### config.mk
export PLATFORM = asap7
export DESIGN_NAME = goomba_ctrl
export DESIGN_NICKNAME = d
export VERILOG_FILES = /design/src/rtl/goomba_ctrl.sv
export SDC_FILE = /design/constraint.sdc
export NUM_CORES = 1
export LEC_CHECK = 0
export BUFFER_PORTS_ARGS = -buffer_cell BUFx4_ASAP7_75t_R
export CORE_MARGIN = 1
export CORE_UTILIZATION = 40
export CORNER = TC
export DETAILED_ROUTE_END_ITERATION = 10
export SLEW_MARGIN = 20
export SYNTH_ARGS = -nofsm -noshare
export SYNTH_HDL_FRONTEND = slang
export SYNTH_SLANG_ARGS = --single-unit
export TNS_END_PERCENT = 10
### constraint.sdc
# times in ps, capacitances in fF
create_clock -name sys_clk -period 970 [get_ports sys_clk]
set_input_delay 48.5 -clock sys_clk [delete_from_list [all_inputs] [get_ports sys_clk]]
set_output_delay 48.5 -clock sys_clk [all_outputs]
set_load 1 [all_outputs]
### src/rtl/goomba_ctrl.sv
// Enemy controller: four goomba slots sharing one patrol/collision engine,
// scanned one slot per cycle on every game tick.
module goomba_ctrl #(
  parameter int TICK_DIV     = 2000000,
  parameter int PATROL_LEN   = 100,
  parameter int SQUASH_TICKS = 5,
  parameter int HIT_W        = 12,
  parameter int SPAWN_X0     = 112,
  parameter int SPAWN_X1     = 300,
  parameter int SPAWN_X2     = 520,
  parameter int SPAWN_X3     = 700,
  parameter int SPAWN_Y      = 366
) (
  input  logic       sys_clk,
  input  logic       RST,
  input  logic [9:0] char_X,
  input  logic [9:0] char_Y,
  input  logic       char_falling,
  input  logic [9:0] bg_pos,
  input  logic [1:0] rd_slot,
  output logic [9:0] rd_x,
  output logic [9:0] rd_y,
  output logic       rd_en,
  output logic       rd_squash,
  output logic       death,
  output logic       stomp,
  output logic [1:0] stomp_slot,
  output logic [2:0] alive_cnt
);
  localparam int TW = (TICK_DIV > 1) ? $clog2(TICK_DIV) : 1;
  localparam int LW = (PATROL_LEN > 1) ? $clog2(PATROL_LEN) : 1;
  localparam int SW = (SQUASH_TICKS > 1) ? $clog2(SQUASH_TICKS) : 1;
  localparam logic [3:0][9:0] SPAWN_X = {10'(SPAWN_X3), 10'(SPAWN_X2),
                                         10'(SPAWN_X1), 10'(SPAWN_X0)};
  localparam logic [10:0] GY = 11'(SPAWN_Y);

  typedef enum logic [2:0] {IDLE, S0, S1, S2, S3, REPORT} scan_t;
  typedef enum logic [1:0] {ALIVE, SQUASH, DEAD} slot_st_t;
  typedef struct packed {
    slot_st_t        st;
    logic [9:0]      x;
    logic            dir;   // 1 = right
    logic [LW-1:0]   leg;
    logic [SW-1:0]   sq;
  } slot_t;

  scan_t             state, state_nxt;
  slot_t [3:0]       slots;
  slot_t             s, s_nxt;
  logic [TW-1:0]     tick_cnt;
  logic              tick_wrap, in_slot, stomp_hit, side_hit;
  logic [1:0]        cur;
  logic [9:0]        gx;
  logic [10:0]       dx, adx, cy16;
  logic              xhit, stomp_n, side_n, hit_stomp, hit_side;
  logic [2:0]        alive_now;

  assign tick_wrap = (tick_cnt == TW'(TICK_DIV - 1));
  assign in_slot   = (state == S0) || (state == S1) || (state == S2) || (state == S3);
  assign cur       = 2'(state - S0);

  // Shared engine: post-step position and contact classification for slot cur
  always_comb begin
    s    = slots[cur];
    gx   = s.dir ? s.x + 10'd1 : s.x - 10'd1;
    dx   = {1'b0, char_X} - {1'b0, gx};
    adx  = dx[10] ? (~dx + 11'd1) : dx;
    xhit = adx < 11'(HIT_W);
    cy16 = {1'b0, char_Y} + 11'd16;
    stomp_n = xhit && char_falling && (cy16 >= GY) && (cy16 <= GY + 11'd4);
    side_n  = xhit && !stomp_n && (cy16 > GY + 11'd4) && ({1'b0, char_Y} < GY + 11'd16);
    hit_stomp = in_slot && (s.st == ALIVE) && stomp_n;
    hit_side  = in_slot && (s.st == ALIVE) && side_n;

    s_nxt = s;
    case (s.st)
      ALIVE: begin
        s_nxt.x = gx;
        if (s.leg == LW'(PATROL_LEN - 1)) begin
          s_nxt.leg = '0;
          s_nxt.dir = ~s.dir;
        end else begin
          s_nxt.leg = s.leg + 1'b1;
        end
        if (stomp_n) begin
          s_nxt.st = SQUASH;
          s_nxt.sq = '0;
        end
      end
      SQUASH: begin
        if (s.sq == SW'(SQUASH_TICKS - 1)) s_nxt.st = DEAD;
        else                               s_nxt.sq = s.sq + 1'b1;
      end
      default: ;
    endcase
  end

  always_comb begin
    alive_now = '0;
    for (int i = 0; i < 4; i++) alive_now = alive_now + 3'(slots[i].st == ALIVE);
  end

  always_ff @(posedge sys_clk) begin
    if (RST) state <= IDLE;
    else     state <= state_nxt;
  end

  // A tick arriving mid-scan is dropped: only IDLE looks at it
  always_comb begin
    state_nxt = IDLE;
    case (state)
      IDLE:    state_nxt = tick_wrap ? S0 : IDLE;
      S0:      state_nxt = S1;
      S1:      state_nxt = S2;
      S2:      state_nxt = S3;
      S3:      state_nxt = REPORT;
      default: state_nxt = IDLE;
    endcase
  end

  always_comb begin
    stomp = (state == REPORT) && stomp_hit;
    death = (state == REPORT) && side_hit && !stomp_hit;
  end

  always_ff @(posedge sys_clk) begin
    if (RST) begin
      for (int i = 0; i < 4; i++) begin
        slots[i].st  <= ALIVE;
        slots[i].x   <= SPAWN_X[i];
        slots[i].dir <= 1'b0;
        slots[i].leg <= '0;
        slots[i].sq  <= '0;
      end
      tick_cnt   <= '0;
      stomp_hit  <= 1'b0;
      side_hit   <= 1'b0;
      stomp_slot <= 2'd0;
      alive_cnt  <= 3'd4;
    end else begin
      tick_cnt <= tick_wrap ? '0 : tick_cnt + 1'b1;
      if (in_slot) begin
        slots[cur] <= s_nxt;
        // ascending scan order: the first stomp of the scan is the lowest slot
        if (hit_stomp && !stomp_hit) stomp_slot <= cur;
        if (hit_stomp) stomp_hit <= 1'b1;
        if (hit_side)  side_hit  <= 1'b1;
      end
      if (state == REPORT) begin
        alive_cnt <= alive_now;
        stomp_hit <= 1'b0;
        side_hit  <= 1'b0;
      end
    end
  end

  assign rd_x      = slots[rd_slot].x - bg_pos;
  assign rd_y      = 10'(SPAWN_Y);
  assign rd_en     = slots[rd_slot].st != DEAD;
  assign rd_squash = slots[rd_slot].st == SQUASH;
endmodule

### asap7_excerpts/config.mk
# From asap7/config.mk (excerpt)
# A value set with ?= is a default, which the design's own settings replace.
export DONT_USE_CELLS          = *x1p*_ASAP7* *xp*_ASAP7*
export DONT_USE_CELLS          += SDF* ICG*
export MIN_ROUTING_LAYER       ?= M2
export MIN_CLK_ROUTING_LAYER   ?= M4
export MAX_ROUTING_LAYER       ?= M7
### asap7_excerpts/tech.lef
# From asap7/lef/asap7_tech_1x_201209.lef (excerpt)
LAYER M2
  TYPE ROUTING ;
  DIRECTION HORIZONTAL ;
  WIDTH 0.018 ;
  PITCH 0.045 0.036 ;
END M2
LAYER M3
  TYPE ROUTING ;
  DIRECTION VERTICAL ;
  PITCH 0.036 ;
  WIDTH 0.018 ;
END M3
LAYER M4
  TYPE ROUTING ;
  DIRECTION HORIZONTAL ;
  PITCH 0.048 ;
  WIDTH 0.024 ;
END M4
LAYER M5
  TYPE ROUTING ;
  DIRECTION VERTICAL ;
  PITCH 0.048 ;
  WIDTH 0.024 ;
END M5
LAYER M6
  TYPE ROUTING ;
  DIRECTION HORIZONTAL ;
  PITCH 0.064 ;
  WIDTH 0.032 ;
END M6
LAYER M7
  TYPE ROUTING ;
  DIRECTION VERTICAL ;
  PITCH 0.064 ;
  WIDTH 0.032 ;
  TYPE ROUTING ;
  DIRECTION VERTICAL ;
END M7
# From asap7/lef/asap7sc7p5t_28_R_1x_220121a.lef (excerpt)
SITE asap7sc7p5t
  CLASS CORE ;
  SIZE 0.054 BY 0.270 ;
END asap7sc7p5t
### asap7_excerpts/setRC.tcl
# From asap7/setRC.tcl (excerpt)
# kohm/um and fF/um, for estimates until the routed wires are extracted.
set_layer_rc -layer M2 -resistance 4.62311E-02 -capacitance 1.84542E-01
set_layer_rc -layer M3 -resistance 3.63251E-02 -capacitance 1.53955E-01
set_layer_rc -layer M4 -resistance 2.03083E-02 -capacitance 1.89434E-01
set_layer_rc -layer M5 -resistance 1.93005E-02 -capacitance 1.71593E-01
set_layer_rc -layer M6 -resistance 1.18619E-02 -capacitance 1.76146E-01
set_layer_rc -layer M7 -resistance 1.25311E-02 -capacitance 1.47030E-01
set_wire_rc -signal -resistance 3.23151E-02 -capacitance 1.73323E-01
set_wire_rc -clock -resistance 5.13971E-02 -capacitance 1.44549E-01
### asap7_excerpts/cells.lib
/* An excerpt, not the whole library; the values are those that the flow read. It holds, for a
   selection of cell families, the type with the most instances after synthesis of the first run.
   Some cells of the worst setup path after synthesis of the first run are included. Some of that
   path's arcs have their delay table, in full. All files have the units and conditions of the
   first. Other cells, attributes and tables are omitted. */
/* asap7/lib/NLDM/asap7sc7p5t_INVBUF_RVT_TT_nldm_220122.lib.gz */
library (asap7sc7p5t_INVBUF_RVT_TT_nldm_211120) {
  delay_model : table_lookup;
  capacitive_load_unit (1,ff);
  leakage_power_unit : "1pW";
  time_unit : "1ps";
  voltage_unit : "1V";
  nom_temperature : 25;
  nom_voltage : 0.7;
  operating_conditions (PVT_0P7V_25C) {
    process : 1;
    temperature : 25;
    voltage : 0.7;
  }
  lu_table_template (delay_template_7x7_x1) {
    variable_1 : input_net_transition;
    variable_2 : total_output_net_capacitance;
  }
  cell (INVx1_ASAP7_75t_R) {
    area : 0.04374;
    leakage_power () {
      value : 51.1588;
    }
    pin (Y) {
      direction : output;
      function : "!A";
      timing () {
        related_pin : "A";
        timing_sense : negative_unate;
        timing_type : combinational;
        cell_fall (delay_template_7x7_x1) {
          index_1 ("5, 10, 20, 40, 80, 160, 320");
          index_2 ("0.72, 1.44, 2.88, 5.76, 11.52, 23.04, 46.08");
          values ( \
            "6.00518, 8.39622, 13.0781, 22.4237, 41.1426, 78.379, 153.031", \
            "7.71302, 10.1596, 14.8368, 24.1492, 42.761, 80.0613, 154.617", \
            "10.1061, 13.3743, 18.4017, 27.697, 46.399, 83.5346, 158.105", \
            "13.269, 17.8226, 24.5832, 35.049, 53.655, 90.7296, 165.181", \
            "17.3575, 23.7179, 33.1966, 47.1425, 68.0362, 105.158, 179.514", \
            "22.5185, 31.2389, 44.3655, 63.7283, 92.1292, 134.491, 208.906", \
            "28.6074, 40.4989, 58.5851, 85.3283, 124.678, 182.428, 267.697" \
          );
        }
      }
    }
    pin (A) {
      direction : input;
      capacitance : 0.619928;
    }
  }
}
/* asap7/lib/NLDM/asap7sc7p5t_OA_RVT_TT_nldm_211120.lib.gz */
library (asap7sc7p5t_OA_RVT_TT_nldm_211120) {
  cell (OA211x2_ASAP7_75t_R) {
    area : 0.11664;
    leakage_power () {
      value : 158.446;
    }
    pin (Y) {
      direction : output;
      function : "(A1 * B * C) + (A2 * B * C)";
    }
    pin (A1) {
      direction : input;
      capacitance : 0.488092;
    }
    pin (A2) {
      direction : input;
      capacitance : 0.516908;
    }
    pin (B) {
      direction : input;
      capacitance : 0.393812;
    }
    pin (C) {
      direction : input;
      capacitance : 0.404454;
    }
  }
}
/* asap7/lib/NLDM/asap7sc7p5t_SEQ_RVT_TT_nldm_220123.lib */
library (asap7sc7p5t_SEQ_RVT_TT_nldm_220123) {
  cell (DFFHQNx1_ASAP7_75t_R) {
    area : 0.2916;
    leakage_power () {
      value : 229.737;
    }
    pin (QN) {
      direction : output;
      function : "IQN";
    }
    pin (CLK) {
      direction : input;
      capacitance : 0.474736;
    }
    pin (D) {
      direction : input;
      capacitance : 0.558822;
    }
    ff (IQN,IQNN) {
      clocked_on : "CLK";
      next_state : "!D";
    }
  }
}
/* asap7/lib/NLDM/asap7sc7p5t_SIMPLE_RVT_TT_nldm_211120.lib.gz */
library (asap7sc7p5t_SIMPLE_RVT_TT_nldm_211120) {
  lu_table_template (delay_template_7x7_x1) {
    variable_1 : input_net_transition;
    variable_2 : total_output_net_capacitance;
  }
  cell (AND3x1_ASAP7_75t_R) {
    area : 0.08748;
    pin (Y) {
      direction : output;
      function : "(A * B * C)";
      timing () {
        related_pin : "C";
        timing_sense : positive_unate;
        timing_type : combinational;
        cell_fall (delay_template_7x7_x1) {
          index_1 ("5, 10, 20, 40, 80, 160, 320");
          index_2 ("0.72, 1.44, 2.88, 5.76, 11.52, 23.04, 46.08");
          values ( \
            "15.2217, 17.9227, 22.8361, 32.3047, 51.0386, 88.4037, 163.031", \
            "17.0598, 19.7513, 24.6789, 34.1354, 52.8242, 90.1979, 164.866", \
            "20.4921, 23.1757, 28.1149, 37.596, 56.3429, 93.7186, 168.351", \
            "25.9776, 28.7748, 33.8401, 43.3522, 62.1222, 99.5001, 174.129", \
            "33.5416, 36.483, 41.5734, 51.1135, 69.9449, 107.366, 182.001", \
            "43.6568, 46.8735, 52.1871, 61.8455, 80.6515, 118.115, 192.813", \
            "57.1916, 60.8755, 66.6782, 76.5294, 95.3139, 132.64, 207.373" \
          );
        }
      }
    }
    pin (A) {
      direction : input;
      capacitance : 0.589755;
    }
    pin (B) {
      direction : input;
      capacitance : 0.553015;
    }
    pin (C) {
      direction : input;
      capacitance : 0.55229;
    }
  }
  cell (NAND2x1_ASAP7_75t_R) {
    area : 0.08748;
    leakage_power () {
      value : 91.2355;
    }
    pin (Y) {
      direction : output;
      function : "(!A) + (!B)";
    }
    pin (A) {
      direction : input;
      capacitance : 0.990183;
    }
    pin (B) {
      direction : input;
      capacitance : 0.990331;
    }
  }
}
# ---- Cells and area after synthesis of the first run, for the excerpt's cell types
# cell n area_um2
set synth_cells_by_type {}
lappend synth_cells_by_type {NAND2x1 138 12.072}
lappend synth_cells_by_type {DFFHQNx1 123 35.867}
lappend synth_cells_by_type {OA211x2 103 12.014}
lappend synth_cells_by_type {INVx1 94 4.112}
lappend synth_cells_by_type {AND3x1 49 4.287}
lappend synth_cells_by_type {{types not in the excerpt (41)} 540 60.274}
lappend synth_cells_by_type {total 1047 128.625}

# ---- Slew, load and delay along the worst setup path after synthesis of the first run
# Ideal clock, no wire load.
dict set report synth_path_start {
  path_kind {reg-to-reg}
  launch_clk_at_ps 0.0
}
# cell pins edge_in_out input_transition_ps fanout load_fF arc_delay_ps
set synth_path_arcs {}
lappend synth_path_arcs {DFFHQNx1 CLK->QN rise->rise 0.0 7 4.93 67.4}
lappend synth_path_arcs {INVx2 A->Y rise->fall 54.0 2 1.63 14.7}
lappend synth_path_arcs {BUFx4f A->Y fall->fall 16.5 10 8.68 27.3}
lappend synth_path_arcs {AO211x2 A2->Y fall->fall 19.2 3 3.50 31.9}
lappend synth_path_arcs {NAND2x2 A->Y fall->rise 18.1 3 2.24 16.7}
lappend synth_path_arcs {INVx2 A->Y rise->fall 18.4 10 8.93 22.7}
lappend synth_path_arcs {FAx1 B->CON fall->rise 32.4 5 2.89 46.5}
lappend synth_path_arcs {INVx1 A->Y rise->fall 70.3 4 2.16 26.7}
lappend synth_path_arcs {AO21x1 B->Y fall->fall 30.1 2 1.50 30.1}
lappend synth_path_arcs {AND3x1 C->Y fall->fall 15.2 3 1.94 23.3}
lappend synth_path_arcs {OR2x2 A->Y fall->fall 16.5 2 1.96 27.6}
lappend synth_path_arcs {FAx1 CI->CON fall->rise 13.1 2 1.46 27.0}
lappend synth_path_arcs {INVx1 A->Y rise->fall 45.8 1 0.40 11.7}
lappend synth_path_arcs {OA211x2 C->Y fall->fall 12.9 1 0.88 38.1}
lappend synth_path_arcs {OA31x2 A1->Y fall->fall 13.7 3 2.32 28.5}
lappend synth_path_arcs {MAJx2 C->Y fall->fall 16.4 2 1.92 31.8}
lappend synth_path_arcs {MAJx2 C->Y fall->fall 13.9 1 0.84 28.4}
lappend synth_path_arcs {XNOR2x2 B->Y fall->rise 10.2 2 2.19 31.5}
lappend synth_path_arcs {AOI21x1 A2->Y rise->fall 15.8 2 1.07 11.3}
lappend synth_path_arcs {OR5x1 E->Y fall->fall 14.3 2 1.47 52.0}
lappend synth_path_arcs {AOI211x1 C->Y fall->rise 21.9 7 5.44 44.6}
lappend synth_path_arcs {AND4x1 C->Y rise->rise 77.8 1 0.56 39.2}
lappend synth_path_arcs {AO21x1 B->Y rise->rise 14.4 1 0.56 16.1}
dict set report synth_capture {
  arrival_ps 694.9
  t_required_ps 950.4
  path_slack_ps 255.5
}

==> flow_summary.yaml, run 1 <==
outcome:
  status: "finished clean"
clocking:
  cts-root-buf: "BUFx4"
  post-cts-setup-buffer-count: 0
  postCtsHoldBufs: 0
  cts_sinks: 123
  clk-insertion-delay-late_ps: 84
  numCtsBuffers: 17
  path_clk_slew_ps: 14
  h-tree-depth: 4
  cts_tree: "built"
  clk_path_buf_depth: 2
  cts_resized: 0
layout:
  drive_gt1_share_pct: 39.1
  area_delta_synth_final_pct: 9.03
  fin_cells: 1212
  final_nets: 1112
  utilization_pct: 44.0
  multi_input_area_um2: 82.9
  regArea_um2: 35.9
  diodes: 0
  n_fill_cell: 1588
placed_design:
  gp_congestion: 0.581
  dp_slack_ps: 111
  hpwl_um: 1940
  port_buffers: 53
  dpl.cell_count: 1177
critical_path:
  crit_fanout: 25
  end_kind: "flop"
  start_kind: "flop"
  crit_path_max_incr_delay_ps: 101
  r2r_start: "state[1]"
  rrSetupSlack_ps: 100
  crit_slowest_cell: "DFFHQNx2"
  reg2reg_depth: 21
  rr_endpoint: "slots[90]"
  path_class: "reg2reg"
  crit_arrival_ps: 933
  worstPathCellList: "INVx2 > AO211x2 > NAND2x2 > INVx2 > FAx1 > INVx1 > AO21x1 > AND3x1 > OR2x2 > FAx1 > INVx1 > OA211x2 > OA31x2 > MAJx2 > MAJx2 > XNOR2x2 > AOI21x1 > OR5x1 > AOI211x1 > NAND2x1 > AOI211x1"
  crit_required_ps: 1032
sta:
  setup_violations: 0
  hold_viol_final: 0
  rsz0062_at_grt: "no"
  fmax_mhz: 1150
  hold_ws_ps: 33.4
  tightest_slew_ps: 225
  finalWorstSetupSlack_ps: 99.7
  setup_tns_ps: 0
  slew_headroom_pct: 29.7
  fin_skew_ps: 5.99
  period_needed_ps: 870
  period_share_pct: 89.7
  slew_violations: 0
floorplanning:
  initial_core_util_pct: 40.4
  core_area_um2: 319
  row_count: 66
  die_w_um: 19.9
  io_pins: 64
  die_area_um2: 397
  die_y_um: 19.9
global_routing:
  grt_max_degree: 76
  grt_util_all_layers_pct: 8.64
  grt_pass1_vias: 8525
  grt_pass1_wl_um: 4320
  grt.overflow.total: 0
yosys:
  syn_area_per_cell_um2: 0.123
  ys_seq_area_share_pct: 27.9
  synth.cell_area_um2: 129
  yosys_register_bits: 123
  yosys.cell_types.count: 46
  yosysWarnings: 1
  synthCells: 1047
detailed_routing:
  drt-initial-drc-count: 170
  wirelength_um: 2790
  antenna_left: 0
  wl_m2_um: 1130
  top_layer: "M5"
  dr_wl_m4_um: 209
  drc: 0
  first_pass_iters: 4
  vias: 9342
  post_drt_wl_per_cell_um: 2.30
  via_per_inst: 7.71
  wl_m3_um: 1410
worst_hold_path:
  worstHoldEndpoint: "side_hit"
  worstHoldStart: "char_Y[9]"
  whs_path_depth: 4
  min_path_type: "in2reg"
job:
  maxCapViolCount: 0
power_and_ir_drop:
  total_leakage_power_nw: 140
  powerDensity_mw_per_mm2: 2670
  ir_drop_mv: 1.06
==> through the flow <==
stage          area, µm²  power, mW
6_report             140      0.374
2_1_floorplan        129      0.183
3_3_place_gp         133      0.194
4_1_cts              140      0.376
3_5_place_dp         134      0.194
5_1_grt              140      0.382
==> how the worst max path moves through the flow <==
| stage | start | end | slack, ps | cells after the start |
|---|---|---|---|---|
| 5_1_grt | state[1] | slots[90] | 72 | 21 |
| 4_1_cts | state[1] | slots[90] | 106 | 21 |
| 3_5_place_dp | state[1] | stomp_slot[1] | 111 | 21 |
| 6_report | state[1] | slots[90] | 100 | 21 |
| 3_3_place_gp | state[1] | stomp_slot[1] | 123 | 21 |
| 2_1_floorplan | state[1] | stomp_slot[1] | 256 | 22 |
==> report_power, final <==
group	switching [mW]	internal [mW]
logic	0.0170	0.0212
clock network	0.0669	0.117
registers	0.000315	0.151
total	0.0842	0.290
==> cell type report <==
class,count,share of cell area (%)
tie cells,10,0.312
clock inverters,5,0.333
repair buffers,66,5.00
flip-flops and latches,123,25.6
clock buffers,26,3.84
inverters,97,3.07
multi-input cells,753,59.1
well taps,132,2.74
==> kinds of logic after synthesis <==
logic type / after synthesis / share of synthesized area, %
and+or+nand+nor: 396 / 27.9
xor gates and xnor gates: 47 / 5.86
adders and majority gates: 20 / 2.55
AOI/OAI and AO/OA: 290 / 28.1
other: 2 / 0.0680
buffers and inverters: 169 / 7.58
DFF: 123 / 27.9
==> metal layers <==
metal	GRT usage, %	vias to the layer above
M1	-	3645
M2	19.8	5220
M3	18.4	421
M4	1.80	56
M5	1.55	0
M6	0	0
M7	0	-
==> flip-flops by register name, summed over array words and instances (netlist names) <==
register and flops:
state 3, side_hit 1, stomp_slot 2, alive_cnt 3, slots 92, tick_cnt 21
stomp_hit 1
==> Yosys cell counts, drive strengths merged <==
cell type,number,share of area [%]
NAND2,139,9.5
DFFHQN,123,28
OA211,103,9.3
INV,97,3.3
BUF,72,4.3
AND2,69,4.7
AO21,63,4.3
AND3,50,3.4
OR3,37,2.5
NOR2,36,2.4
XNOR2,33,4.1
OA21,30,2.4
OR2,28,1.9
AOI211,20,2.7
AO211,14,2.5
OAI21,14,1.3
XOR2,14,1.7
AOI21,11,1.0
MAJ,11,1.1
AND4,10,0.79
OR4,10,0.79
FA,9,1.4
AO221,6,0.68
NAND3,6,0.75
AO22,5,0.52
AOI22,5,0.57
OA31,5,0.85
OR5,5,0.45
AOI221,4,0.63
AND5,3,0.27
AO31,3,0.54
NOR3,3,0.37
AO32,2,0.18
OA22,2,0.23
AO222,1,0.14
AO33,1,0.11
OA222,1,0.14
TIEHI,1,0.034
TIELO,1,0.034
==> worst max-delay path: cells and delay by family (launching register included) <==
family | cells | cell delay [ps]
buffers and inverters | 4 | 141
XOR/XNOR | 1 | 32
adder cells (fa/ha/maj) | 4 | 150
AND/OR/NAND/NOR | 5 | 181
AO/OA/AOI/OAI | 7 | 232
flip-flops | 1 | 101
==> layout by cell type (no fill, tap or decap), types with 7 or more instances in the layout <==
| master | n |
|---|---|
| AND4x1 | 10 |
| INVx1 | 93 |
| OR3x1 | 35 |
| AO211x2 | 14 |
| BUFx4 | 54 |
| OA211x2 | 103 |
| OAI21x1 | 14 |
| DFFHQNx1 | 122 |
| MAJx2 | 11 |
| OA21x2 | 30 |
| XNOR2x2 | 33 |
| BUFx10 | 17 |
| AOI211x1 | 20 |
| NAND2x1 | 138 |
| AO21x1 | 63 |
| AND2x2 | 69 |
| AOI21x1 | 11 |
| FAx1 | 9 |
| AND3x1 | 49 |
| BUFx3 | 7 |
| NOR2x1 | 36 |
| OR2x2 | 28 |
| OR4x1 | 10 |
| XOR2x2 | 14 |
Note: power is estimated with default switching activity, not from simulation.
==> inputs of run 2 (changes only) <==
--- a/config.mk
+++ b/config.mk
@@ -9,6 +9,7 @@
 export CORE_MARGIN = 1
 export CORE_UTILIZATION = 40
 export CORNER = TC
+export CTS_BUF_LIST = BUFx16f_ASAP7_75t_R
 export DETAILED_ROUTE_END_ITERATION = 10
 export SLEW_MARGIN = 20
 export SYNTH_ARGS = -nofsm -noshare
==> run 2 against run 1 <==
Wire length shrank 0.18%. Highest routed layer unchanged. Count of clock-buffer cells in the layout shrank 6. Sequential power is essentially flat. Sequential share of layout area shrank 0.25 points. Critical path type unchanged. Critical endpoint unchanged. Utilization grew 0.43 points. Power grew 9.9%. Combinational power is essentially flat. Via count grew 0.17%. Die area is the same. Global-route usage is essentially flat. Setup slack lost 1.1 ps.
==> flow_summary.yaml, run 2 (synthesis gave the netlist of run 1 again) <==
clocking:
  cts_resized: 0
  cts_sinks: 123
  numCtsBuffers: 17
  cts_tree: "built"
  clk-insertion-delay-late_ps: 61
  post-cts-setup-buffer-count: 0
  postCtsHoldBufs: 0
  clk_path_buf_depth: 2
  h-tree-depth: 4
  path_clk_slew_ps: 11
  cts-root-buf: "BUFx16f"
detailed_routing:
  vias: 9358
  wirelength_um: 2790
  antenna_left: 0
  drt-initial-drc-count: 181
  drc: 0
  first_pass_iters: 4
  post_drt_wl_per_cell_um: 2.30
  via_per_inst: 7.72
floorplanning:
  die_w_um: 19.9
  die_y_um: 19.9
  io_pins: 64
  row_count: 66
  initial_core_util_pct: 40.4
  core_area_um2: 319
  die_area_um2: 397
sta:
  rsz0062_at_grt: "no"
  slew_violations: 0
  hold_viol_final: 0
  setup_violations: 0
  slew_headroom_pct: 29.6
  fin_skew_ps: 6.58
  period_share_pct: 89.8
  period_needed_ps: 871
  setup_tns_ps: 0
  fmax_mhz: 1150
  hold_ws_ps: 58.7
  tightest_slew_ps: 225
critical_path:
  rrSetupSlack_ps: 99
  reg2reg_depth: 21
  start_kind: "flop"
  end_kind: "flop"
  crit_arrival_ps: 909
  rr_endpoint: "slots[90]"
  crit_fanout: 25
  r2r_start: "state[1]"
  path_class: "reg2reg"
  crit_required_ps: 1008
layout:
  drive_gt1_share_pct: 38.9
  area_delta_synth_final_pct: 10.1
  top_register: "slots"
  reg_top3: "slots (92), tick_cnt (21)"
  final_cell_mix: "138 x NAND2x1, 122 x DFFHQNx1, 103 x OA211x2, 95 x INVx1, 69 x AND2x2"
  diodes: 0
  multi_input_area_um2: 82.9
  final_common_cell: "NAND2x1"
  largest_register_ffs: 92
  final_nets: 1112
  n_fill_cell: 1591
  regArea_um2: 35.9
worst_hold_path:
  worstHoldEndpoint: "tick_cnt[6]"
  whs_path_depth: 3
  worstHoldStart: "RST"
  min_path_type: "in2reg"
outcome:
  status: "finished clean"
global_routing:
  grt_pass1_wl_um: 4330
  grt.overflow.total: 0
  grt_pass1_vias: 8544
  grt_max_degree: 76
  grt_util_all_layers_pct: 8.68
placed_design:
  hpwl_um: 1940
  port_buffers: 53
  gp_congestion: 0.581
job:
  maxCapViolCount: 0
power_and_ir_drop:
  total_leakage_power_nw: 143
  powerDensity_mw_per_mm2: 2900
  ir_drop_mv: 1.93
-- run 2: worst max path at each step --
stage,startpoint,end,slack (ps),cells past startpoint
final,state[1],slots[90],99,21
after global routing,state[1],slots[90],71,21
after CTS,state[1],slots[90],109,21
after detailed placement,state[1],stomp_slot[1],111,21
after global placement,state[1],stomp_slot[1],123,21
after floorplan,state[1],stomp_slot[1],256,22
-- run 2: final cells by class --
type                    count  area share, %
multi-input cells         753           58.6
flip-flops and latches    123           25.3
repair buffers             66           4.95
clock buffers              20           4.53
inverters                  97           3.04
well taps                 132           2.72
clock inverters            11          0.556
tie cells                  10          0.309
-- run 2: through the flow --
stage	worst slack [ps]	total power [mW]	instances	cell area [µm²]	utilization [%]
after floorplan	256	0.183	1055	129	-
after global placement	123	0.194	1175	133	41.9
after detailed placement	111	0.194	1177	134	42.0
after CTS	109	0.413	1208	141	44.2
after global routing	71.2	0.420	1212	142	44.5
final	98.7	0.411	1212	142	44.5
-- run 2: critical path: stages, from the launching register on --
cell,delay [ps]
DFFHQNx2,100
INVx2,58
AO211x2,41
NAND2x2,36
INVx2,38
FAx1,59
INVx1,32
AO21x1,33
AND3x1,25
OR2x2,29
FAx1,30
INVx1,13
OA211x2,39
OA31x2,30
MAJx2,33
MAJx2,29
XNOR2x2,32
AOI21x1,12
OR5x1,53
AOI211x1,58
NAND2x1,38
AOI211x1,20
-- run 2: report_power, final --
part           switching [mW]  total (mW)  internal (mW)
clock                  0.0759       0.220          0.144
combinational          0.0170      0.0383         0.0212
sequential           0.000315       0.152          0.152
-- run 2: layer usage --
metal  wire [µm]  vias up  global-route usage [%]  share of wire [%]
M1             -     3645                       -                  -
M2          1130     5226                    19.9                 41
M6             0        0                       0                  0
M3          1410      432                    18.4                 50
M5            44        0                    1.68                1.6
M4           203       55                    1.86                7.3
M7             0        -                       0                  0
==> inputs of run 3 (changes only) <==
--- a/config.mk
+++ b/config.mk
@@ -11,6 +11,7 @@
 export CORNER = TC
 export CTS_BUF_LIST = BUFx16f_ASAP7_75t_R
 export DETAILED_ROUTE_END_ITERATION = 10
+export PLACE_DENSITY = 0.56
 export SLEW_MARGIN = 20
 export SYNTH_ARGS = -nofsm -noshare
 export SYNTH_HDL_FRONTEND = slang
==> run 3 against run 2 <==
Sequential share of layout area decreased by 0.091 points. Cell count unchanged. Critical path depth unchanged. Flip-flop and latch count unchanged. Via count decreased by 1.3%. Combinational power decreased by 1%. Power increased by 2.7%. Die area unchanged. Wire length increased by 2.3%. Setup slack improved by 33 ps. Register-to-register slack improved by 33 ps. Critical path type unchanged.
==> flow_summary.yaml, run 3 (synthesis gave the netlist of run 1 again) <==
placed_design:
  hpwl_um: 1990
  port_buffers: 53
  gp_congestion: 0.562
critical_path:
  worstPathCellList: "INVx2 > BUFx3 > AO211x2 > NAND2x1 > FAx1 > INVx1 > AO21x1 > AND3x1 > OR2x2 > FAx1 > INVx1 > OA211x2 > OA31x2 > MAJx2 > XOR2x2 > AO31x2 > AOI21x1 > OR5x1 > AOI211x1 > NAND2x1 > AOI211x1"
  r2r_start: "state[0]"
  crit_fanout: 31
  startpoint: "state[0]"
  rr_endpoint: "slots[21]"
  crit_required_ps: 1010
  critPathCapture: "slots[21]"
  crit_arrival_ps: 878
  start_kind: "flop"
  end_kind: "flop"
  reg2reg_depth: 21
  crit_slowest_cell: "DFFHQNx1"
  rrSetupSlack_ps: 131
  crit_path_max_incr_delay_ps: 96
  path_class: "reg2reg"
  cp.depth: 21
  cp_top_family: "compound AO/OA/AOI/OAI gates"
  path_buf_inv: 4
sta:
  slew_violations: 0
  rsz0062_at_grt: "no"
  setup_violations: 0
  hold_viol_final: 0
  tightest_slew_ps: 231
  period_needed_ps: 839
  fmax_mhz: 1190
  setup_tns_ps: 0
  slew_headroom_pct: 27.9
  period_share_pct: 86.5
  fin_skew_ps: 13.1
clocking:
  cts_sinks: 123
  postCtsHoldBufs: 0
  post-cts-setup-buffer-count: 0
  h-tree-depth: 4
  cts_resized: 0
  cts-root-buf: "BUFx16f"
  clk_path_buf_depth: 2
  path_clk_slew_ps: 14
  cts_tree: "built"
  numCtsBuffers: 17
  clk-insertion-delay-late_ps: 66
floorplanning:
  die_y_um: 19.9
  die_area_um2: 397
  die_w_um: 19.9
  io_pins: 64
  row_count: 66
  core_area_um2: 319
  initial_core_util_pct: 40.4
layout:
  diodes: 0
  final_cell_mix: "138 x NAND2x1, 122 x DFFHQNx1, 103 x OA211x2, 93 x INVx1, 69 x AND2x2"
  final_common_cell: "NAND2x1"
  drive_gt1_share_pct: 39.1
  largest_register_ffs: 92
  top_register: "slots"
  final_nets: 1111
  reg_top3: "slots (92), tick_cnt (21)"
  area_delta_synth_final_pct: 10.5
global_routing:
  grt_util_all_layers_pct: 8.90
  grt_pass1_wl_um: 4410
  grt_pass1_vias: 8437
  grt.overflow.total: 0
  grt_max_degree: 65
power_and_ir_drop:
  p_clk_share_pct: 55.0
  ir_drop_mv: 1.94
  seqPwrFrac_pct: 36.1
  comb_power_share_pct: 9.0
  p_int_uw: 320
  power_uw: 422
  swShare_pct: 24.0
  switchingPower_uw: 101
  powerDensity_mw_per_mm2: 2970
  total_leakage_power_nw: 143
detailed_routing:
  via_per_inst: 7.62
  drt-initial-drc-count: 258
  antenna_left: 0
  post_drt_wl_per_cell_um: 2.35
  wirelength_um: 2850
  vias: 9235
  first_pass_iters: 4
  drc: 0
worst_hold_path:
  min_path_type: "in2reg"
  whs_path_depth: 4
outcome:
  status: "finished clean"
job:
  maxCapViolCount: 0
-- run 3: changes by cell type in the layout (fill, tap and decap cells not counted), sizes merged --
cell	delta
CKINVDC	+2
BUF	-1
INV	-1
-- run 3: worst min-delay path by stage --
stage | start | endpoint | slack, ps
6_report | char_Y[9] | side_hit | 55
5_1_grt | char_Y[9] | side_hit | 53
4_1_cts | char_Y[9] | side_hit | 54
3_5_place_dp | side_hit | side_hit | 60
3_3_place_gp | side_hit | side_hit | 60
2_1_floorplan | side_hit | side_hit | 57
-- run 3: power groups by stage --
| stage | clock network (mW) | logic [mW] | registers (mW) |
|---|---|---|---|
| detailed placement | 0 | 0.0381 | 0.156 |
| finish | 0.232 | 0.0378 | 0.152 |
| CTS | 0.234 | 0.0382 | 0.152 |
| floorplan | 0 | 0.0264 | 0.156 |
| global route | 0.240 | 0.0398 | 0.152 |
| global placement | 0 | 0.0380 | 0.156 |
-- run 3: final cells by class --
type	count	area (µm²)
fillers	1630	176
multi-input cells	753	82.9
clock inverters	12	1.62
inverters	97	4.30
flip-flops and latches	123	35.9
clock buffers	20	6.42
repair buffers	65	6.69
tie cells	10	0.437
well taps	132	3.85
-- run 3: through the flow --
step / utilization, % / std cells / setup WS [ps] / area (µm²) / hold slack (ps)
after detailed placement: 41.9 / 1176 / 141 / 133 / 59.9
after floorplan: - / 1055 / 256 / 129 / 56.9
final: 44.6 / 1212 / 131 / 142 / 54.7
after global routing: 44.6 / 1212 / 93.8 / 142 / 53.1
after CTS: 44.4 / 1208 / 138 / 142 / 53.6
after global placement: 41.9 / 1176 / 154 / 133 / 60.1
-- run 3: layer usage --
metal | track usage, % | share of wire (%) | wire [µm] | vias up
M5 | 1.82 | 2.1 | 60 | 0
M7 | 0 | 0 | 0 | -
M4 | 1.78 | 6.4 | 182 | 68
M1 | - | - | - | 3644
M2 | 21.0 | 42 | 1190 | 5157
M3 | 18.4 | 50 | 1420 | 366
M6 | 0 | 0 | 0 | 0
-- run 3: worst reg2reg max path: cells and delay by family, from the launching register on --
| kind | cells | stage delay [ps] |
|---|---|---|
| flops | 1 | 96 |
| xor+xnor | 1 | 35 |
| buf+inv | 4 | 123 |
| simple gates | 5 | 175 |
| compound gates | 8 | 272 |
| fa+ha+maj | 3 | 111 |
